===== src/rtl/otter_io_pkg.sv =====
`default_nettype none
// ============================================================================
//  Module      : otter_io_pkg
//  Description : Shared definitions for the OTTER IOBUS responder. Holds the
//                default bank base address, register offsets, TMR_CTRL bit
//                indices, the register-select enum and the address decoder.
//  Ports       : none (package)
//  Revision    : 1.0 - initial release
// ============================================================================
package otter_io_pkg;

    localparam logic [31:0] IO_BASE_DEFAULT = 32'h1100_0000;

    // Register offsets from the bank base
    localparam logic [31:0] OFF_SW       = 32'h0000_0000;
    localparam logic [31:0] OFF_LEDS     = 32'h0000_0020;
    localparam logic [31:0] OFF_SSEG     = 32'h0000_0040;
    localparam logic [31:0] OFF_TMR_CTRL = 32'h0000_0060;
    localparam logic [31:0] OFF_TMR_CMP  = 32'h0000_0064;
    localparam logic [31:0] OFF_TMR_CNT  = 32'h0000_0068;
    localparam logic [31:0] OFF_IRQ_STAT = 32'h0000_006C;

    // TMR_CTRL bit positions
    localparam int CTRL_EN          = 0;
    localparam int CTRL_AUTO_RELOAD = 1;
    localparam int CTRL_IEN         = 2;
    localparam int CTRL_WIDTH       = 3;

    typedef enum logic [2:0] {
        SEL_NONE = 3'd0,
        SEL_SW   = 3'd1,
        SEL_LEDS = 3'd2,
        SEL_SSEG = 3'd3,
        SEL_CTRL = 3'd4,
        SEL_CMP  = 3'd5,
        SEL_CNT  = 3'd6,
        SEL_STAT = 3'd7
    } io_sel_e;

    // Full 32-bit decode: an address below the base wraps to a huge offset
    // and therefore falls into SEL_NONE.
    function automatic io_sel_e io_decode(input logic [31:0] addr,
                                          input logic [31:0] base);
        logic [31:0] off;
        off       = addr - base;
        io_decode = SEL_NONE;
        case (off)
            OFF_SW:       io_decode = SEL_SW;
            OFF_LEDS:     io_decode = SEL_LEDS;
            OFF_SSEG:     io_decode = SEL_SSEG;
            OFF_TMR_CTRL: io_decode = SEL_CTRL;
            OFF_TMR_CMP:  io_decode = SEL_CMP;
            OFF_TMR_CNT:  io_decode = SEL_CNT;
            OFF_IRQ_STAT: io_decode = SEL_STAT;
            default:      io_decode = SEL_NONE;
        endcase
    endfunction

endpackage
`default_nettype wire


===== src/rtl/otter_io_timer.sv =====
`default_nettype none
// ============================================================================
//  Module      : otter_io_timer
//  Description : 32-bit compare timer with one-shot / auto-reload modes, a
//                sticky pending flag (write-1-to-clear) and a registered
//                interrupt output.
//  Ports       : clk_i, rst_i      - clock, synchronous active-high reset
//                ctrl_we_i         - write strobe for TMR_CTRL
//                cmp_we_i          - write strobe for TMR_CMP (also clears CNT)
//                stat_we_i         - write strobe for IRQ_STAT (W1C on bit 0)
//                wdata_i           - CPU write data
//                ctrl_o/cmp_o/cnt_o- register contents for readback
//                pend_o            - pending flag
//                intr_o            - PEND & IEN, straight from a flop
//  Revision    : 1.0 - initial release
// ============================================================================
module otter_io_timer
    import otter_io_pkg::*;
(
    input  logic                  clk_i,
    input  logic                  rst_i,
    input  logic                  ctrl_we_i,
    input  logic                  cmp_we_i,
    input  logic                  stat_we_i,
    input  logic [31:0]           wdata_i,
    output logic [CTRL_WIDTH-1:0] ctrl_o,
    output logic [31:0]           cmp_o,
    output logic [31:0]           cnt_o,
    output logic                  pend_o,
    output logic                  intr_o
);

    logic [CTRL_WIDTH-1:0] ctrl_q, ctrl_d;
    logic [31:0]           cmp_q, cmp_d;
    logic [31:0]           cnt_q, cnt_d;
    logic                  pend_q, pend_d;
    logic                  intr_q;
    logic                  match_w;

    // A CMP write restarts the count and suppresses any match this cycle.
    assign match_w = ctrl_q[CTRL_EN] && (cnt_q == cmp_q) && !cmp_we_i;

    always_comb begin
        ctrl_d = ctrl_q;
        cmp_d  = cmp_q;
        cnt_d  = cnt_q;
        pend_d = pend_q;

        if (cmp_we_i) begin
            cmp_d = wdata_i;
            cnt_d = '0;
        end else if (match_w) begin
            if (ctrl_q[CTRL_AUTO_RELOAD]) begin
                cnt_d = '0;
            end else begin
                ctrl_d[CTRL_EN] = 1'b0;     // one-shot: CNT holds at CMP
            end
        end else if (ctrl_q[CTRL_EN]) begin
            cnt_d = cnt_q + 32'd1;
        end

        // Explicit CTRL write wins over the one-shot EN clear.
        if (ctrl_we_i) begin
            ctrl_d = wdata_i[CTRL_WIDTH-1:0];
        end

        // Set beats clear when a match and a W1C land together.
        if (match_w) begin
            pend_d = 1'b1;
        end else if (stat_we_i && wdata_i[0]) begin
            pend_d = 1'b0;
        end
    end

    always_ff @(posedge clk_i) begin
        if (rst_i) begin
            ctrl_q <= '0;
            cmp_q  <= '0;
            cnt_q  <= '0;
            pend_q <= 1'b0;
            intr_q <= 1'b0;
        end else begin
            ctrl_q <= ctrl_d;
            cmp_q  <= cmp_d;
            cnt_q  <= cnt_d;
            pend_q <= pend_d;
            // Registered from next-state values so INTR tracks PEND & IEN
            // exactly, but leaves the block on a single flop.
            intr_q <= pend_d & ctrl_d[CTRL_IEN];
        end
    end

    assign ctrl_o = ctrl_q;
    assign cmp_o  = cmp_q;
    assign cnt_o  = cnt_q;
    assign pend_o = pend_q;
    assign intr_o = intr_q;

endmodule
`default_nettype wire


===== src/rtl/otter_io_responder.sv =====
`default_nettype none
// ============================================================================
//  Module      : otter_io_responder
//  Description : IOBUS register bank for the OTTER CPU: switch input with a
//                two-flop synchronizer, LED and seven-segment registers, and
//                a compare timer that drives the CPU interrupt.
//  Ports       : CLK, RESET   - clock, synchronous active-high reset
//                IOBUS_ADDR   - CPU byte address
//                IOBUS_OUT    - CPU write data
//                IOBUS_WR     - CPU write strobe
//                IOBUS_IN     - combinational read data to the CPU
//                SWITCHES     - asynchronous board switches
//                LEDS, SSEG   - output register contents
//                INTR         - level interrupt to the CPU
//  Revision    : 1.0 - initial release
// ============================================================================
module otter_io_responder
    import otter_io_pkg::*;
#(
    parameter logic [31:0] IO_BASE   = IO_BASE_DEFAULT,
    parameter int          SW_WIDTH  = 16,
    parameter int          LED_WIDTH = 16
) (
    input  logic                 CLK,
    input  logic                 RESET,
    input  logic [31:0]          IOBUS_ADDR,
    input  logic [31:0]          IOBUS_OUT,
    input  logic                 IOBUS_WR,
    output logic [31:0]          IOBUS_IN,
    input  logic [SW_WIDTH-1:0]  SWITCHES,
    output logic [LED_WIDTH-1:0] LEDS,
    output logic [LED_WIDTH-1:0] SSEG,
    output logic                 INTR
);

    io_sel_e               sel_w;
    logic [31:0]           rdata_w;
    logic [LED_WIDTH-1:0]  leds_q;
    logic [LED_WIDTH-1:0]  sseg_q;
    logic [SW_WIDTH-1:0]   sw_meta_q;
    logic [SW_WIDTH-1:0]   sw_sync_q;
    logic [CTRL_WIDTH-1:0] tmr_ctrl_w;
    logic [31:0]           tmr_cmp_w;
    logic [31:0]           tmr_cnt_w;
    logic                  tmr_pend_w;
    logic                  tmr_intr_w;

    assign sel_w = io_decode(IOBUS_ADDR, IO_BASE);

    // ---------------------------------------------------------------------
    // Output registers and switch synchronizer
    // ---------------------------------------------------------------------
    always_ff @(posedge CLK) begin
        if (RESET) begin
            leds_q    <= '0;
            sseg_q    <= '0;
            sw_meta_q <= '0;
            sw_sync_q <= '0;
        end else begin
            if (IOBUS_WR && sel_w == SEL_LEDS) begin
                leds_q <= IOBUS_OUT[LED_WIDTH-1:0];
            end
            if (IOBUS_WR && sel_w == SEL_SSEG) begin
                sseg_q <= IOBUS_OUT[LED_WIDTH-1:0];
            end
            sw_meta_q <= SWITCHES;
            sw_sync_q <= sw_meta_q;
        end
    end

    // ---------------------------------------------------------------------
    // Timer
    // ---------------------------------------------------------------------
    otter_io_timer u_timer (
        .clk_i     (CLK),
        .rst_i     (RESET),
        .ctrl_we_i (IOBUS_WR && sel_w == SEL_CTRL),
        .cmp_we_i  (IOBUS_WR && sel_w == SEL_CMP),
        .stat_we_i (IOBUS_WR && sel_w == SEL_STAT),
        .wdata_i   (IOBUS_OUT),
        .ctrl_o    (tmr_ctrl_w),
        .cmp_o     (tmr_cmp_w),
        .cnt_o     (tmr_cnt_w),
        .pend_o    (tmr_pend_w),
        .intr_o    (tmr_intr_w)
    );

    // ---------------------------------------------------------------------
    // Read mux: zero-extended fields, unmapped reads return zero
    // ---------------------------------------------------------------------
    always_comb begin
        rdata_w = '0;
        case (sel_w)
            SEL_SW:   rdata_w[SW_WIDTH-1:0]   = sw_sync_q;
            SEL_LEDS: rdata_w[LED_WIDTH-1:0]  = leds_q;
            SEL_SSEG: rdata_w[LED_WIDTH-1:0]  = sseg_q;
            SEL_CTRL: rdata_w[CTRL_WIDTH-1:0] = tmr_ctrl_w;
            SEL_CMP:  rdata_w                 = tmr_cmp_w;
            SEL_CNT:  rdata_w                 = tmr_cnt_w;
            SEL_STAT: rdata_w[0]              = tmr_pend_w;
            default:  rdata_w                 = '0;
        endcase
    end

    assign IOBUS_IN = rdata_w;
    assign LEDS     = leds_q;
    assign SSEG     = sseg_q;
    assign INTR     = tmr_intr_w;

endmodule
`default_nettype wire


===== config.mk =====
export PLATFORM = ihp-sg13g2
export DESIGN_NAME = otter_io_responder
export DESIGN_NICKNAME = d
export VERILOG_FILES = /design/src/rtl/otter_io_pkg.sv /design/src/rtl/otter_io_timer.sv /design/src/rtl/otter_io_responder.sv
export SDC_FILE = /design/constraint.sdc
export NUM_CORES = 1
export LEC_CHECK = 0
export BUFFER_PORTS_ARGS = -buffer_cell sg13g2_buf_2
export CAP_MARGIN = 10
export CORE_MARGIN = 20
export CORE_UTILIZATION = 51
export CTS_CLUSTER_DIAMETER = 200
export DETAILED_ROUTE_END_ITERATION = 6
export PLACE_DENSITY = 0.85
export REMOVE_ABC_BUFFERS = 1
export SLEW_MARGIN = 40
export SYNTH_ARGS = -nofsm -noshare
export SYNTH_HDL_FRONTEND = slang
export SYNTH_SLANG_ARGS = --single-unit

===== constraint.sdc =====
create_clock -name CLK -period 1.8 [get_ports CLK]
set_input_delay 0.36 -clock CLK [delete_from_list [all_inputs] [get_ports CLK]]
set_output_delay 0.36 -clock CLK [all_outputs]
set_load 0.02 [all_outputs]

===== ihp-sg13g2_excerpts/config.mk =====
# Excerpt of ihp-sg13g2/config.mk
# The design's config.mk overrides what is set with ?=.
export DONT_USE_CELLS += \
sg13g2_lgcp_1 \
sg13g2_sighold \
sg13g2_slgcp_1 \
sg13g2_dfrbp_2
export CORE_MARGIN ?= 17.5
export PLACE_DENSITY ?= 0.65
export MIN_ROUTING_LAYER    ?= Metal2
export MAX_ROUTING_LAYER    ?= Metal5

===== ihp-sg13g2_excerpts/tech.lef =====
# Excerpt of ihp-sg13g2/lef/sg13g2_tech.lef
LAYER Metal1
  TYPE ROUTING ;
  DIRECTION HORIZONTAL ;
  PITCH 0.42 ;
  WIDTH 0.16 ;
END Metal1
LAYER Metal2
  TYPE ROUTING ;
  DIRECTION VERTICAL ;
  PITCH 0.48 ;
  WIDTH 0.20 ;
END Metal2
LAYER Metal3
  TYPE ROUTING ;
  DIRECTION HORIZONTAL ;
  PITCH 0.42 ;
  WIDTH 0.20 ;
END Metal3
LAYER Metal4
  TYPE ROUTING ;
  DIRECTION VERTICAL ;
  PITCH 0.48 ;
  WIDTH 0.20 ;
END Metal4
LAYER Metal5
  TYPE ROUTING ;
  DIRECTION HORIZONTAL ;
  PITCH 0.42 ;
  WIDTH 0.20 ;
END Metal5
# Excerpt of ihp-sg13g2/lef/sg13g2_stdcell.lef
SITE CoreSite
  CLASS CORE ;
  SIZE 0.48 BY 3.78 ;
END CoreSite

===== ihp-sg13g2_excerpts/setRC.tcl =====
# Excerpt of ihp-sg13g2/setRC.tcl
# Resistance in kohm and capacitance in pF, per um of wire. Final timing uses extracted values instead.
set_layer_rc -layer Metal2 -resistance 2.53519E-03 -capacitance 1.69121E-04
set_layer_rc -layer Metal3 -resistance 1.54329E-03 -capacitance 1.82832E-04
set_layer_rc -layer Metal4 -resistance 6.31424E-04 -capacitance 1.66454E-04
set_layer_rc -layer Metal5 -resistance 6.84051E-04 -capacitance 8.57431E-05
set_wire_rc -signal -resistance 2.07259E-03 -capacitance 1.73072E-04
set_wire_rc -clock -resistance 2.48603E-03 -capacitance 1.44812E-04

===== ihp-sg13g2_excerpts/cells.lib =====
/* An excerpt, not the whole library; the values are those that the flow read. It holds, for a
   selection of cell families, the type with the most total area after synthesis of run 1. It also
   covers part of the worst setup path after synthesis of run 1. Some of that path's arcs have their
   delay table, in full. Everything else is left out. */
/* ihp-sg13g2/lib/sg13g2_stdcell_typ_1p20V_25C.lib */
library (sg13g2_stdcell_typ_1p20V_25C) {
  delay_model : table_lookup;
  capacitive_load_unit (1,pf);
  leakage_power_unit : "1pW";
  time_unit : "1ns";
  voltage_unit : "1V";
  input_threshold_pct_fall : 50;
  input_threshold_pct_rise : 50;
  nom_temperature : 25;
  nom_voltage : 1.2;
  output_threshold_pct_fall : 50;
  output_threshold_pct_rise : 50;
  slew_lower_threshold_pct_fall : 20;
  slew_lower_threshold_pct_rise : 20;
  slew_upper_threshold_pct_fall : 80;
  slew_upper_threshold_pct_rise : 80;
  operating_conditions (sg13g2_stdcell_typ_1p20V_25C) {
    process : 1;
    temperature : 25;
    voltage : 1.2;
  }
  lu_table_template (TIMING_DELAY_7x7ds1) {
    variable_1 : input_net_transition;
    variable_2 : total_output_net_capacitance;
  }
  cell (sg13g2_a21oi_1) {
    area : 9.072;
    cell_leakage_power : 114.477;
    pin (Y) {
      direction : "output";
      function : "!((A1*A2)+B1)";
      max_capacitance : 0.3;
    }
    pin (A1) {
      direction : "input";
      capacitance : 0.00301392;
    }
    pin (A2) {
      direction : "input";
      capacitance : 0.00304949;
    }
    pin (B1) {
      direction : "input";
      capacitance : 0.00287829;
    }
  }
  cell (sg13g2_buf_1) {
    area : 7.2576;
    pin (X) {
      direction : "output";
      function : "A";
      max_capacitance : 0.3;
      timing () {
        related_pin : "A";
        timing_sense : positive_unate;
        timing_type : combinational;
        cell_rise (TIMING_DELAY_7x7ds1) {
          index_1 ("0.0186, 0.0966, 0.174, 0.3294, 0.6408, 1.263, 2.5074");
          index_2 ("0.001, 0.0234, 0.039, 0.0648, 0.108, 0.18, 0.3");
          values ( \
            "0.0497009, 0.115315, 0.158891, 0.230819, 0.350969, 0.551218, 0.884669", \
            "0.0829743, 0.149228, 0.192875, 0.26469, 0.385024, 0.585176, 0.91895", \
            "0.103788, 0.170779, 0.214343, 0.286279, 0.406452, 0.606907, 0.940268", \
            "0.132908, 0.202704, 0.246186, 0.317797, 0.437829, 0.63809, 0.971759", \
            "0.172056, 0.249008, 0.292117, 0.363637, 0.483223, 0.683356, 1.01661", \
            "0.224761, 0.315172, 0.358203, 0.429152, 0.5489, 0.747993, 1.08054", \
            "0.295565, 0.406667, 0.45348, 0.525325, 0.64542, 0.845755, 1.1786" \
          );
        }
      }
    }
    pin (A) {
      direction : "input";
      capacitance : 0.00226339;
    }
  }
  cell (sg13g2_dfrbpq_1) {
    area : 48.9888;
    cell_leakage_power : 510.516;
    pin (Q) {
      direction : "output";
      function : "IQ";
      max_capacitance : 0.3;
    }
    pin (CLK) {
      direction : "input";
      capacitance : 0.00276968;
    }
    pin (D) {
      direction : "input";
      capacitance : 0.00141962;
    }
    pin (RESET_B) {
      direction : "input";
      capacitance : 0.00508666;
    }
    ff (IQ,IQN) {
      clear : "RESET_B'";
      clocked_on : "CLK";
      next_state : "D";
    }
  }
  cell (sg13g2_nand2_1) {
    area : 7.2576;
    cell_leakage_power : 81.2456;
    pin (Y) {
      direction : "output";
      function : "!(A*B)";
      max_capacitance : 0.3;
    }
    pin (A) {
      direction : "input";
      capacitance : 0.00288593;
    }
    pin (B) {
      direction : "input";
      capacitance : 0.00297812;
    }
  }
  cell (sg13g2_nand4_1) {
    area : 10.8864;
    pin (Y) {
      direction : "output";
      function : "!(A*B*C*D)";
      max_capacitance : 0.3;
      timing () {
        related_pin : "C";
        timing_sense : negative_unate;
        timing_type : combinational;
        cell_fall (TIMING_DELAY_7x7ds1) {
          index_1 ("0.0186, 0.0966, 0.174, 0.3294, 0.6408, 1.263, 2.5074");
          index_2 ("0.001, 0.0234, 0.039, 0.0648, 0.108, 0.18, 0.3");
          values ( \
            "0.0791897, 0.257114, 0.379621, 0.581898, 0.920276, 1.48483, 2.42468", \
            "0.10484, 0.287102, 0.410026, 0.612881, 0.951772, 1.51633, 2.45636", \
            "0.122763, 0.31317, 0.436788, 0.639716, 0.978718, 1.5433, 2.48382", \
            "0.149237, 0.359991, 0.487556, 0.692292, 1.03187, 1.59691, 2.53813", \
            "0.184844, 0.43981, 0.57861, 0.793643, 1.13878, 1.70466, 2.64554", \
            "0.231357, 0.56474, 0.728882, 0.968928, 1.3381, 1.91894, 2.86522", \
            "0.305536, 0.750595, 0.96008, 1.24848, 1.67121, 2.30329, 3.28792" \
          );
        }
      }
    }
    pin (A) {
      direction : "input";
      capacitance : 0.00287103;
    }
    pin (B) {
      direction : "input";
      capacitance : 0.00301034;
    }
    pin (C) {
      direction : "input";
      capacitance : 0.00302907;
    }
    pin (D) {
      direction : "input";
      capacitance : 0.00299934;
    }
  }
  cell (sg13g2_nor4_2) {
    area : 21.7728;
    pin (Y) {
      direction : "output";
      function : "!(A+B+C+D)";
      max_capacitance : 0.6;
      timing () {
        related_pin : "D";
        timing_sense : negative_unate;
        timing_type : combinational;
        cell_rise (TIMING_DELAY_7x7ds1) {
          index_1 ("0.0186, 0.0966, 0.174, 0.3294, 0.6408, 1.263, 2.5074");
          index_2 ("0.001, 0.0468, 0.078, 0.1296, 0.216, 0.36, 0.6");
          values ( \
            "0.0622659, 0.339914, 0.524625, 0.829638, 1.33947, 2.18925, 3.60652", \
            "0.0865372, 0.365531, 0.550956, 0.856861, 1.36738, 2.21835, 3.6346", \
            "0.10441, 0.392836, 0.578081, 0.88404, 1.39485, 2.24543, 3.66182", \
            "0.129409, 0.45039, 0.636735, 0.941819, 1.453, 2.30386, 3.72115", \
            "0.166101, 0.55329, 0.753328, 1.06395, 1.57442, 2.42375, 3.84058", \
            "0.220015, 0.705173, 0.942359, 1.28658, 1.81679, 2.66525, 4.07752", \
            "0.301002, 0.919793, 1.21571, 1.63282, 2.23821, 3.14494, 4.57077" \
          );
        }
      }
    }
    pin (A) {
      direction : "input";
      capacitance : 0.00575888;
    }
    pin (B) {
      direction : "input";
      capacitance : 0.00571716;
    }
    pin (C) {
      direction : "input";
      capacitance : 0.00567206;
    }
    pin (D) {
      direction : "input";
      capacitance : 0.00553397;
    }
  }
}

==> Yosys cells after proc, flatten, opt, wreduce, memory -nomap -nowiden <==
Cells that the tools add are included.
{ "totals": {"latch_bits": 0, "ram_bits": 0, "wordCells": 60, "reg_bits": 133, "n_memories": 0, "rom_bits": 0} }
{ "classes": {"shifts": 0, "add_sub_neg": 2, "bitwise": 1, "n_eq_ne": 17, "n_lt_le_gt_ge": 0, "n_reduce_logical": 15, "div": 0, "n_mul": 0, "n_mux": 14} }
{ "ops": {"columns": ["cell", "n"], "rows": [
  ["32-bit by 7-bit == test with 1-bit output, second input constant", 5],
  ["32-bit 2-to-1 mux", 3],
  ["13-bit case mux with 5 select lines", 1],
  ["32-bit by 1-bit adder with 32-bit output, second input constant", 1],
  ["32-bit == test", 1],
  ["32-bit by 6-bit == test with 1-bit output, second input constant", 1],
  ["32-bit logical NOT", 1],
  ["16-bit case mux with 2 select lines", 1],
  ["32-bit by 29-bit subtractor with 32-bit output, second input constant", 1],
  ["3-bit case mux with 7 select lines", 1],
  ["3-bit == test, second input constant", 4],
  ["2-bit case mux with 6 select lines", 1],
  ["1-bit logical AND", 8],
  ["1-bit case mux with 7 select lines", 1],
  ["3-bit by 2-bit == test with 1-bit output, second input constant", 2],
  ["2-bit by 1-bit != test with 1-bit output, second input constant", 3],
  ["1-bit 2-to-1 mux", 5],
  ["2-bit nonzero test", 2],
  ["3-bit by 1-bit == test with 1-bit output, second input constant", 1],
  ["3-bit 2-to-1 mux", 1],
  ["3-bit AND reduction", 1],
  ["2-bit AND reduction", 1],
  ["2-bit OR reduction", 1],
  ["1-bit AND", 1],
  ["1-bit logical NOT", 1]
]} }

==> Longest topological paths before layout <==
Gate-level depths: netlist of run 1.
{ "depth": {"ltp_word": 11, "depth_mapped": 11, "mapped_depth_nobuf": 7} }

==> Hierarchy <==
From an unflattened synthesis of run 1, not the netlist that was laid out.
{ "hier_totals": {"hier_cells": 808, "hier_area_um2": 13427.2} }
{ "by_module_without_submodules": {"columns": ["mod", "seq_area_each_um2", "area_per_inst_um2", "cells_each", "n_inst"], "rows": [
  ["otter_io_timer", 3380.2, 7286.6, 455, 1],
  ["otter_io_responder", 3135.3, 6140.5, 353, 1]
]} }

==> Worst setup path before layout of run 1 <==
No wires, ideal clock.
{ "synth_timing": {"kind": "input -> output", "startpoint": "input IOBUS_ADDR[7]", "endpoint": "output IOBUS_IN[10]", "required_ns": 1.440, "arrival_ns": 1.564, "path_slack_ns": -0.124, "cell_stages": 7, "n_path_buf": 1, "path_cell_list": "nor4_2 nand4_1 or4_1 nor4_2 buf_1 a22oi_1 nand2_1"} }
{ "synth_between": {"elab_chain_len": 5, "elab_cells_between_ends": 15, "cone_classes": "1 x add/sub; 11 x eq/ne; 2 x mux; 1 x reduce/logical"} }
{ "synth_rtl": {"columns": ["item", "line_no", "text"], "rows": [
  ["start: declaration", "otter_io_responder.sv:26", "input logic [31:0] IOBUS_ADDR,"],
  ["32-bit by 29-bit subtractor with 32-bit output *", "otter_io_pkg.sv:45", "off = addr - base;"],
  ["32-bit by 7-bit == test with 1-bit output, or another cell as far along", "otter_io_pkg.sv:47", "case (off)"],
  ["3-bit case mux with 7 select lines *", "otter_io_pkg.sv:47", null],
  ["3-bit == test, or another cell as far along", "otter_io_responder.sv:93", "case (sel_w)"],
  ["13-bit case mux with 5 select lines *", "otter_io_responder.sv:93", null],
  ["end: declaration", "otter_io_responder.sv:29", "output logic [31:0] IOBUS_IN,"]
]} }
Mark *: on every way between the ends. The rest lies on a longest branch, timed or not.

==> Final worst setup path of run 1 <==
{ "layout_timing": {"startpoint": "input IOBUS_ADDR[25]", "endpoint": "output IOBUS_IN[12]"} }
The elaborated chain is that of the path after synthesis.

==> Cells and area after synthesis of run 1, for the excerpt's cell types <==
{ "synth_cell_usage": {"columns": ["cell_type", "n", "area_um2"], "rows": [
  ["dfrbpq_1", 133, 6515.5],
  ["nand2_1", 146, 1059.6],
  ["a21oi_1", 86, 780.2],
  ["buf_1", 60, 435.5],
  ["nand4_1", 25, 272.2],
  ["nor4_2", 2, 43.5],
  ["types not in the excerpt (27)", 381, 3989.6],
  ["all cells", 833, 13096.1]
]} }

==> Worst setup path after synthesis of run 1, arc by arc <==
No wires, ideal clock.
{ "synth_launch": {"kind": "input -> output", "port_arrival_ns": 0.3600} }
{ "synth_path_arcs": {"columns": ["cell_type", "pins", "edges", "input_slew_ns", "load_cap_pF", "cell_delay_ns"], "rows": [
  ["nor4_2", "A to Y", "fall to rise", 0.0000, 0.0031, 0.1180],
  ["nand4_1", "C to Y", "rise to fall", 0.0888, 0.0114, 0.1868],
  ["or4_1", "C to X", "fall to fall", 0.1620, 0.0136, 0.2594],
  ["nor4_2", "D to Y", "fall to rise", 0.0768, 0.0267, 0.2368],
  ["buf_1", "A to X", "rise to rise", 0.2827, 0.0318, 0.2164],
  ["a22oi_1", "B1 to Y", "rise to fall", 0.1389, 0.0029, 0.0831],
  ["nand2_1", "B to Y", "fall to rise", 0.0619, 0.0200, 0.1031]
]} }
{ "synth_path_end": {"arrival_ns": 1.5635, "required_ns": 1.4400, "path_slack_ns": -0.1235} }

==> flow_summary.yaml, run 1 <==
route:
  viasPerCell: 5.95
  wl_per_cell_um: 27.8
  drt-initial-drc-count: 574
  drc: 0
  ant_nets: 0
  first_pass_iters: 4
  wirelength_mm: 34.7
  vias: 7438
clock_tree:
  clk_latency_ns: 0.37
  clock_path_buffers: 3
  cts_tree: "done"
  path_clk_slew_ns: 0.03
  numCtsBuffers: 49
  h-tree-depth: 5
  postCtsHoldBufs: 0
  numClockSinks: 133
  cts_root_buf: "buf_8"
timing:
  worst_pin_slew_ns: 0.295
  fin_crit_sh: 1.18
  fanout_violations: 1
  slew_headroom: 0.882
  fin_crit_ns: 2.13
  fmax_mhz: 470
  setup_slack_ns: -0.326
  skew_ns: 0.00643
  rsz0062_at_grt: "yes"
  setup_viol: 42
  finalHoldViolations: 0
  drv_slew: 0
cells_and_area:
  finalNetCount: 1330
  area_growth_pct: 44.0
  antenna_cells: 0
  final_util: 0.761
  drive_above_1_share: 0.233
  fin_cells: 1250
synth:
  post-synth-top-count-cell: "nand2_1"
  synthFlopType: "dfrbpq_1"
  synth_cell_types: 33
  synthSimpleGateAreaFrac: 0.260
  synth_comb_area_leader: "simple AND/OR/NAND/NOR gates"
  syn_area_um2: 13100
  syn_inst: 833
  post_synth.cell_area_avg_um2: 15.7
  synthTopCellsByCount: "nand2_1 (146), dfrbpq_1 (133), a21oi_1 (86)"
  synth_xor_area_frac: 0.0233
  yosysSeqAreaShare: 0.498
  yosysTopAreaCellShare: 0.498
  yosys-mux-area-fraction: 0.0278
  synth_top_area_cell: "dfrbpq_1"
  synth_seq_cells: 133
  synth-warning-count: 1
  synthTopCellsByArea: "dfrbpq_1 (50%), nand2_1 (8.1%), a21oi_1 (6.0%)"
  synth_compound_area_frac: 0.127
power:
  leakage_nw: 548
  worst_ir_drop_vdd_v: 0.0141
  power_mw: 8.06
  p_per_area_nw_per_um2: 427
place:
  numPortBuffers: 147
  placedCellCount: 1167
  routabilityCongestion: 0.530
  hpwl_mm: 24.8
critical_path:
  endpoint_kind: "primary output"
  critPathMaxFanout: 7
  crit_required_ns: 1.44
  crit_path_start_kind: "primary input"
  ff2ff_path_depth: 8
  cp.arrival_ns: 1.77
  worst-setup-path-type: "primary input to primary output"
  r2r-start: "u_timer.cmp_o[27]"
  r2r_slack_ns: 0.07
  reg2reg_to: "u_timer.cnt_o[27]"
status:
  violations: "fanout limit, setup timing"
  outcome: "finished with violations"
job:
  maxCapViolCount: 0
global_routing:
  grt_max_degree: 17
  busiest_layer: "Metal2"
  grt_antenna_before_repair: 0
  use_metal4: 0.00924
  grt-ovfl-total: 0
  use_metal3: 0.159
  metal2_usage: 0.301
  grt_pass1_vias: 7179
  grt_first_pass_wirelength_mm: 50.9
  grtUsageTotal: 0.113
hold_path:
  hp-class: "primary input to register"
  worstHoldEndpoint: "sw_meta_q[9]"
  worstHoldStart: "SWITCHES[9]"
  min_path_cells: 2
die:
  die_h_um: 200
  coreArea_um2: 24800
  core.rowCount: 41
  start_util: 0.529
  tapCellCount: 0
  dieArea_um2: 40100
  ioPinCount: 148
  die_x_um: 200
-- layer usage --
layer	up-vias	routed length (um)
Metal1	3686	-
Metal2	3358	18600
Metal3	392	13500
Metal4	2	2650
Metal5	-	1
-- per-stage QoR --
step	worst slack, ns	TNS, ns	hold WS, ns	area, um2
after global placement	-0.205	-11.14	0.248	16200
final	-0.326	-9.37	0.139	18900
after CTS	-0.182	-5.64	0.113	18400
after floorplan	-0.470	-43.73	0.243	13400
after global routing	-0.405	-14.62	0.102	18900
after detailed placement	-0.316	-19.48	0.248	16200
-- flip-flops by register name, summed over array words and instances, names as in the netlist --
signal          count
sw_meta_q          16
u_timer.intr_o      1
sw_sync_q          16
SSEG               16
u_timer.cmp_o      32
u_timer.ctrl_o      3
u_timer.cnt_o      32
u_timer.pend_o      1
LEDS               16
-- final cells by class --
type | count | area [um2]
Timing Repair Buffer | 315 | 3790
Inverter | 26 | 143
Clock inverter | 5 | 27.2
Multi-Input combinational cell | 589 | 5910
Fill cell | 974 | 5910
Sequential cell | 133 | 6520
Clock buffer | 49 | 1500
Tie cell | 133 | 965
-- worst max-delay path, stage by stage --
cell and delay, ns:
buf_16 0.06, nor4_2 0.15, nand4_1 0.17, buf_2 0.14, buf_1 0.09, nor3_2 0.07
nand3_1 0.13, nor2_2 0.14, buf_8 0.12, buf_1 0.08, a22oi_1 0.08, nand2_1 0.07
buf_2 0.11
-- report_power, final --
group | switching, mW | internal (mW)
clock network | 1.13 | 2.64
registers | 0.00621 | 4.04
logic | 0.133 | 0.115
total | 1.27 | 6.79
-- worst max-delay path by stage --
stage                     cells after the start            to            from
after detailed placement                     11  IOBUS_IN[20]  IOBUS_ADDR[20]
after global routing                         13  IOBUS_IN[12]  IOBUS_ADDR[25]
after floorplan                               7   IOBUS_IN[1]   IOBUS_ADDR[7]
final                                        13  IOBUS_IN[12]  IOBUS_ADDR[25]
after CTS                                    11   IOBUS_IN[6]  IOBUS_ADDR[20]
after global placement                       11  IOBUS_IN[10]   IOBUS_ADDR[7]
-- kinds of logic after synthesis --
group                  count (synthesis)
AO/OA/AOI/OAI                        171
buffers and inverters                110
other                                  1
multiplexers                          19
XOR/XNOR                              21
flip-flops                           133
AND/OR/NAND/NOR                      378
-- timing repair --
action                                  CTS  global route
endpoints found under the setup margin   32            79
setup buffers                            19            20
gates resized for setup                  55            40
pin swaps                                23            35
endpoints found under the hold margin     0             0
-- placed cells by master (no fill, tap or decap) --
master and instances:
xnor2_1 21, nor2_1 13, or4_1 3, nor2b_2 2, nand3_1 36, nor2b_1 36, a21oi_2 8, buf_4 11
nand3b_1 7, or3_1 17, nor2_2 2, buf_1 111, a21o_1 4, a21oi_1 78, a22oi_1 54, buf_2 137
buf_16 28, nor4_2 7, inv_1 30, mux4_1 1, inv_2 1, nor3_2 2, nand4_1 25, tiehi 133
nor4_1 10, dfrbpq_1 133, nand2_1 131, and3_1 3, and4_1 8, a221oi_1 1, nand2_2 16, mux2_1 18
buf_8 77, and2_1 7, nor3_1 3, o21ai_1 26, nand2b_1 43, or2_1 7
(Power assumes the default switching activity.)
==> run 2: changes to the inputs <==
- CORE_UTILIZATION: 51 -> 55
- PLACE_DENSITY: 0.85 -> 0.88
- clock period: 1.8 -> 2.3 ns (I/O delays scaled with it)
==> run 2 against run 1 <==
Against the previous run:
- the run still ends with fanout limit, setup timing unresolved
- die area is 5.8% lower
- critical path depth is 2 lower
- via count is 1.3% lower
==> flow_summary.yaml, run 2 (synthesis results as in run 1) <==
die:
  die_h_um: 194
  core.rowCount: 40
  coreArea_um2: 23300
  die_x_um: 194
  start_util: 0.562
  ioPinCount: 148
  dieArea_um2: 37800
  tapCellCount: 0
timing:
  rsz0062_at_grt: "yes"
  worst_pin_slew_ns: 0.367
  fin_crit_sh: 1.02
  slew_headroom: 0.854
  fmax_mhz: 428
  skew_ns: 0.00838
  finalHoldViolations: 0
  fin_crit_ns: 2.34
  drv_slew: 0
  setup_slack_ns: -0.0380
  setup_viol: 10
  fanout_violations: 1
cells_and_area:
  area_growth_pct: 32.3
  fin_cells: 1174
  antenna_cells: 0
  drive_above_1_share: 0.199
  finalNetCount: 1254
  final_common_cell: "buf_2"
  final_util: 0.744
  postLayoutCellArea_um2: 17300
  final_cell_mix: "buf_2 (151), nand2_1 (144), dfrbpq_1 (133), tiehi (133), a21oi_1 (86)"
clock_tree:
  clk_latency_ns: 0.37
  cts_tree: "done"
  cts_root_buf: "buf_8"
  h-tree-depth: 5
  numClockSinks: 133
  numCtsBuffers: 49
  clock_path_buffers: 3
  path_clk_slew_ns: 0.02
route:
  vias: 7345
  wl_per_cell_um: 28.4
  routed-wl-metal4_mm: 2.71
  wirelength_metal2_mm: 17.7
  viasPerCell: 6.26
  ant_nets: 0
  drt-initial-drc-count: 613
  wl_metal3_mm: 12.8
  first_pass_iters: 5
  drc: 0
  wirelength_mm: 33.3
place:
  hpwl_mm: 23.5
  routabilityCongestion: 0.524
  placedCellCount: 1111
  pre_cts_ws_ns: 0.00711
  numPortBuffers: 147
  placed_area_um2: 15500
critical_path:
  crit_required_ns: 1.84
  critPathMaxFanout: 8
  max_stage_delay_ns: 0.25
  cpMaxStageDelayCell: "or4_1"
  crit_path_start_kind: "primary input"
  worst-setup-path-type: "primary input to primary output"
  crit_chain: "buf_2, nor4_2, nand3_1, buf_4, or4_1, nor4_2, buf_8, buf_16, a22oi_1, nand2_1, buf_2"
  cp.arrival_ns: 1.88
  endpoint_kind: "primary output"
status:
  violations: "fanout limit, setup timing"
  outcome: "finished with violations"
global_routing:
  use_metal3: 0.164
  grt_antenna_before_repair: 0
  metal2_usage: 0.311
  grt_max_degree: 17
  grt_pass1_vias: 6927
  use_metal4: 0.00107
  busiest_layer: "Metal2"
  grtUsageTotal: 0.115
  grt-ovfl-total: 0
  grt_first_pass_wirelength_mm: 48.7
power:
  p_per_area_nw_per_um2: 362
  power_mw: 6.27
  leakage_nw: 506
  worst_ir_drop_vdd_v: 0.00787
hold_path:
  hp-class: "primary input to register"
job:
  maxCapViolCount: 0
==> run 2: cell count changes in the layout (fill, tap and decap cells not counted), moves of 2 or more <==
cell	before	now
a21oi_1	78	86
buf_4	11	8
nand2_1	131	144
nor2b_1	36	38
buf_1	111	65
a21oi_2	8	0
buf_16	28	19
buf_8	77	45
nor2b_2	2	0
buf_2	137	151
nand2_2	16	3
==> run 2: critical path, delay by kind of cell <==
kind	cells	cell delay, ns
AO/OA/AOI/OAI	1	0.06
buffers and inverters	5	0.53
AND/OR/NAND/NOR	5	0.84
==> run 2: per-stage QoR <==
step / hold WS, ns / TNS [ns]
floorplan: 0.243 / -4.30
global placement: 0.248 / 0
detailed placement: 0.249 / 0
CTS: 0.216 / 0
global route: 0.209 / -1.25
finish: 0.241 / -0.142
==> run 2: routing by layer <==
| metal | vias to the layer above | part of all wire |
|---|---|---|
| Metal1 | 3522 | - |
| Metal2 | 3367 | 0.53 |
| Metal3 | 445 | 0.38 |
| Metal4 | 11 | 0.081 |
| Metal5 | - | 0.0026 |
==> run 2: cell type report <==
| type | count | area [um2] |
|---|---|---|
| fill | 971 | 5970 |
| inverter | 26 | 142 |
| multi-input combinational | 589 | 5800 |
| tie | 133 | 965 |
| timing repair buffer | 239 | 2380 |
| clock inverter | 5 | 27.2 |
| sequential | 133 | 6520 |
| clock buffer | 49 | 1500 |
==> run 2: path summary, 6_finish.rpt <==
kind | startpoint | to | slack [ns] | depth (start not counted)
worst min register to register | sw_meta_q[11] | sw_sync_q[11] | 0.25 | 1
worst min-delay path | SWITCHES[14] | sw_meta_q[14] | 0.24 | 2
worst max-delay path | IOBUS_ADDR[15] | IOBUS_IN[7] | -0.04 | 11
worst max register to register | u_timer.cnt_o[7] | u_timer.cnt_o[9] | 0.23 | 7
==> run 2: what timing repair did <==
| item | in CTS | in global routing |
|---|---|---|
| pin swaps | 1 | 15 |
| endpoints found under the setup margin | 3 | 32 |
| gates cloned | 0 | 0 |
| hold buffers | 0 | 0 |
| gates resized for setup | 0 | 16 |
| setup buffers | 1 | 8 |
==> run 2: power by group <==
part / switching (mW) / internal, mW
combinational: 0.0976 / 0.0722
clock: 0.872 / 2.07
sequential: 0.00505 / 3.16
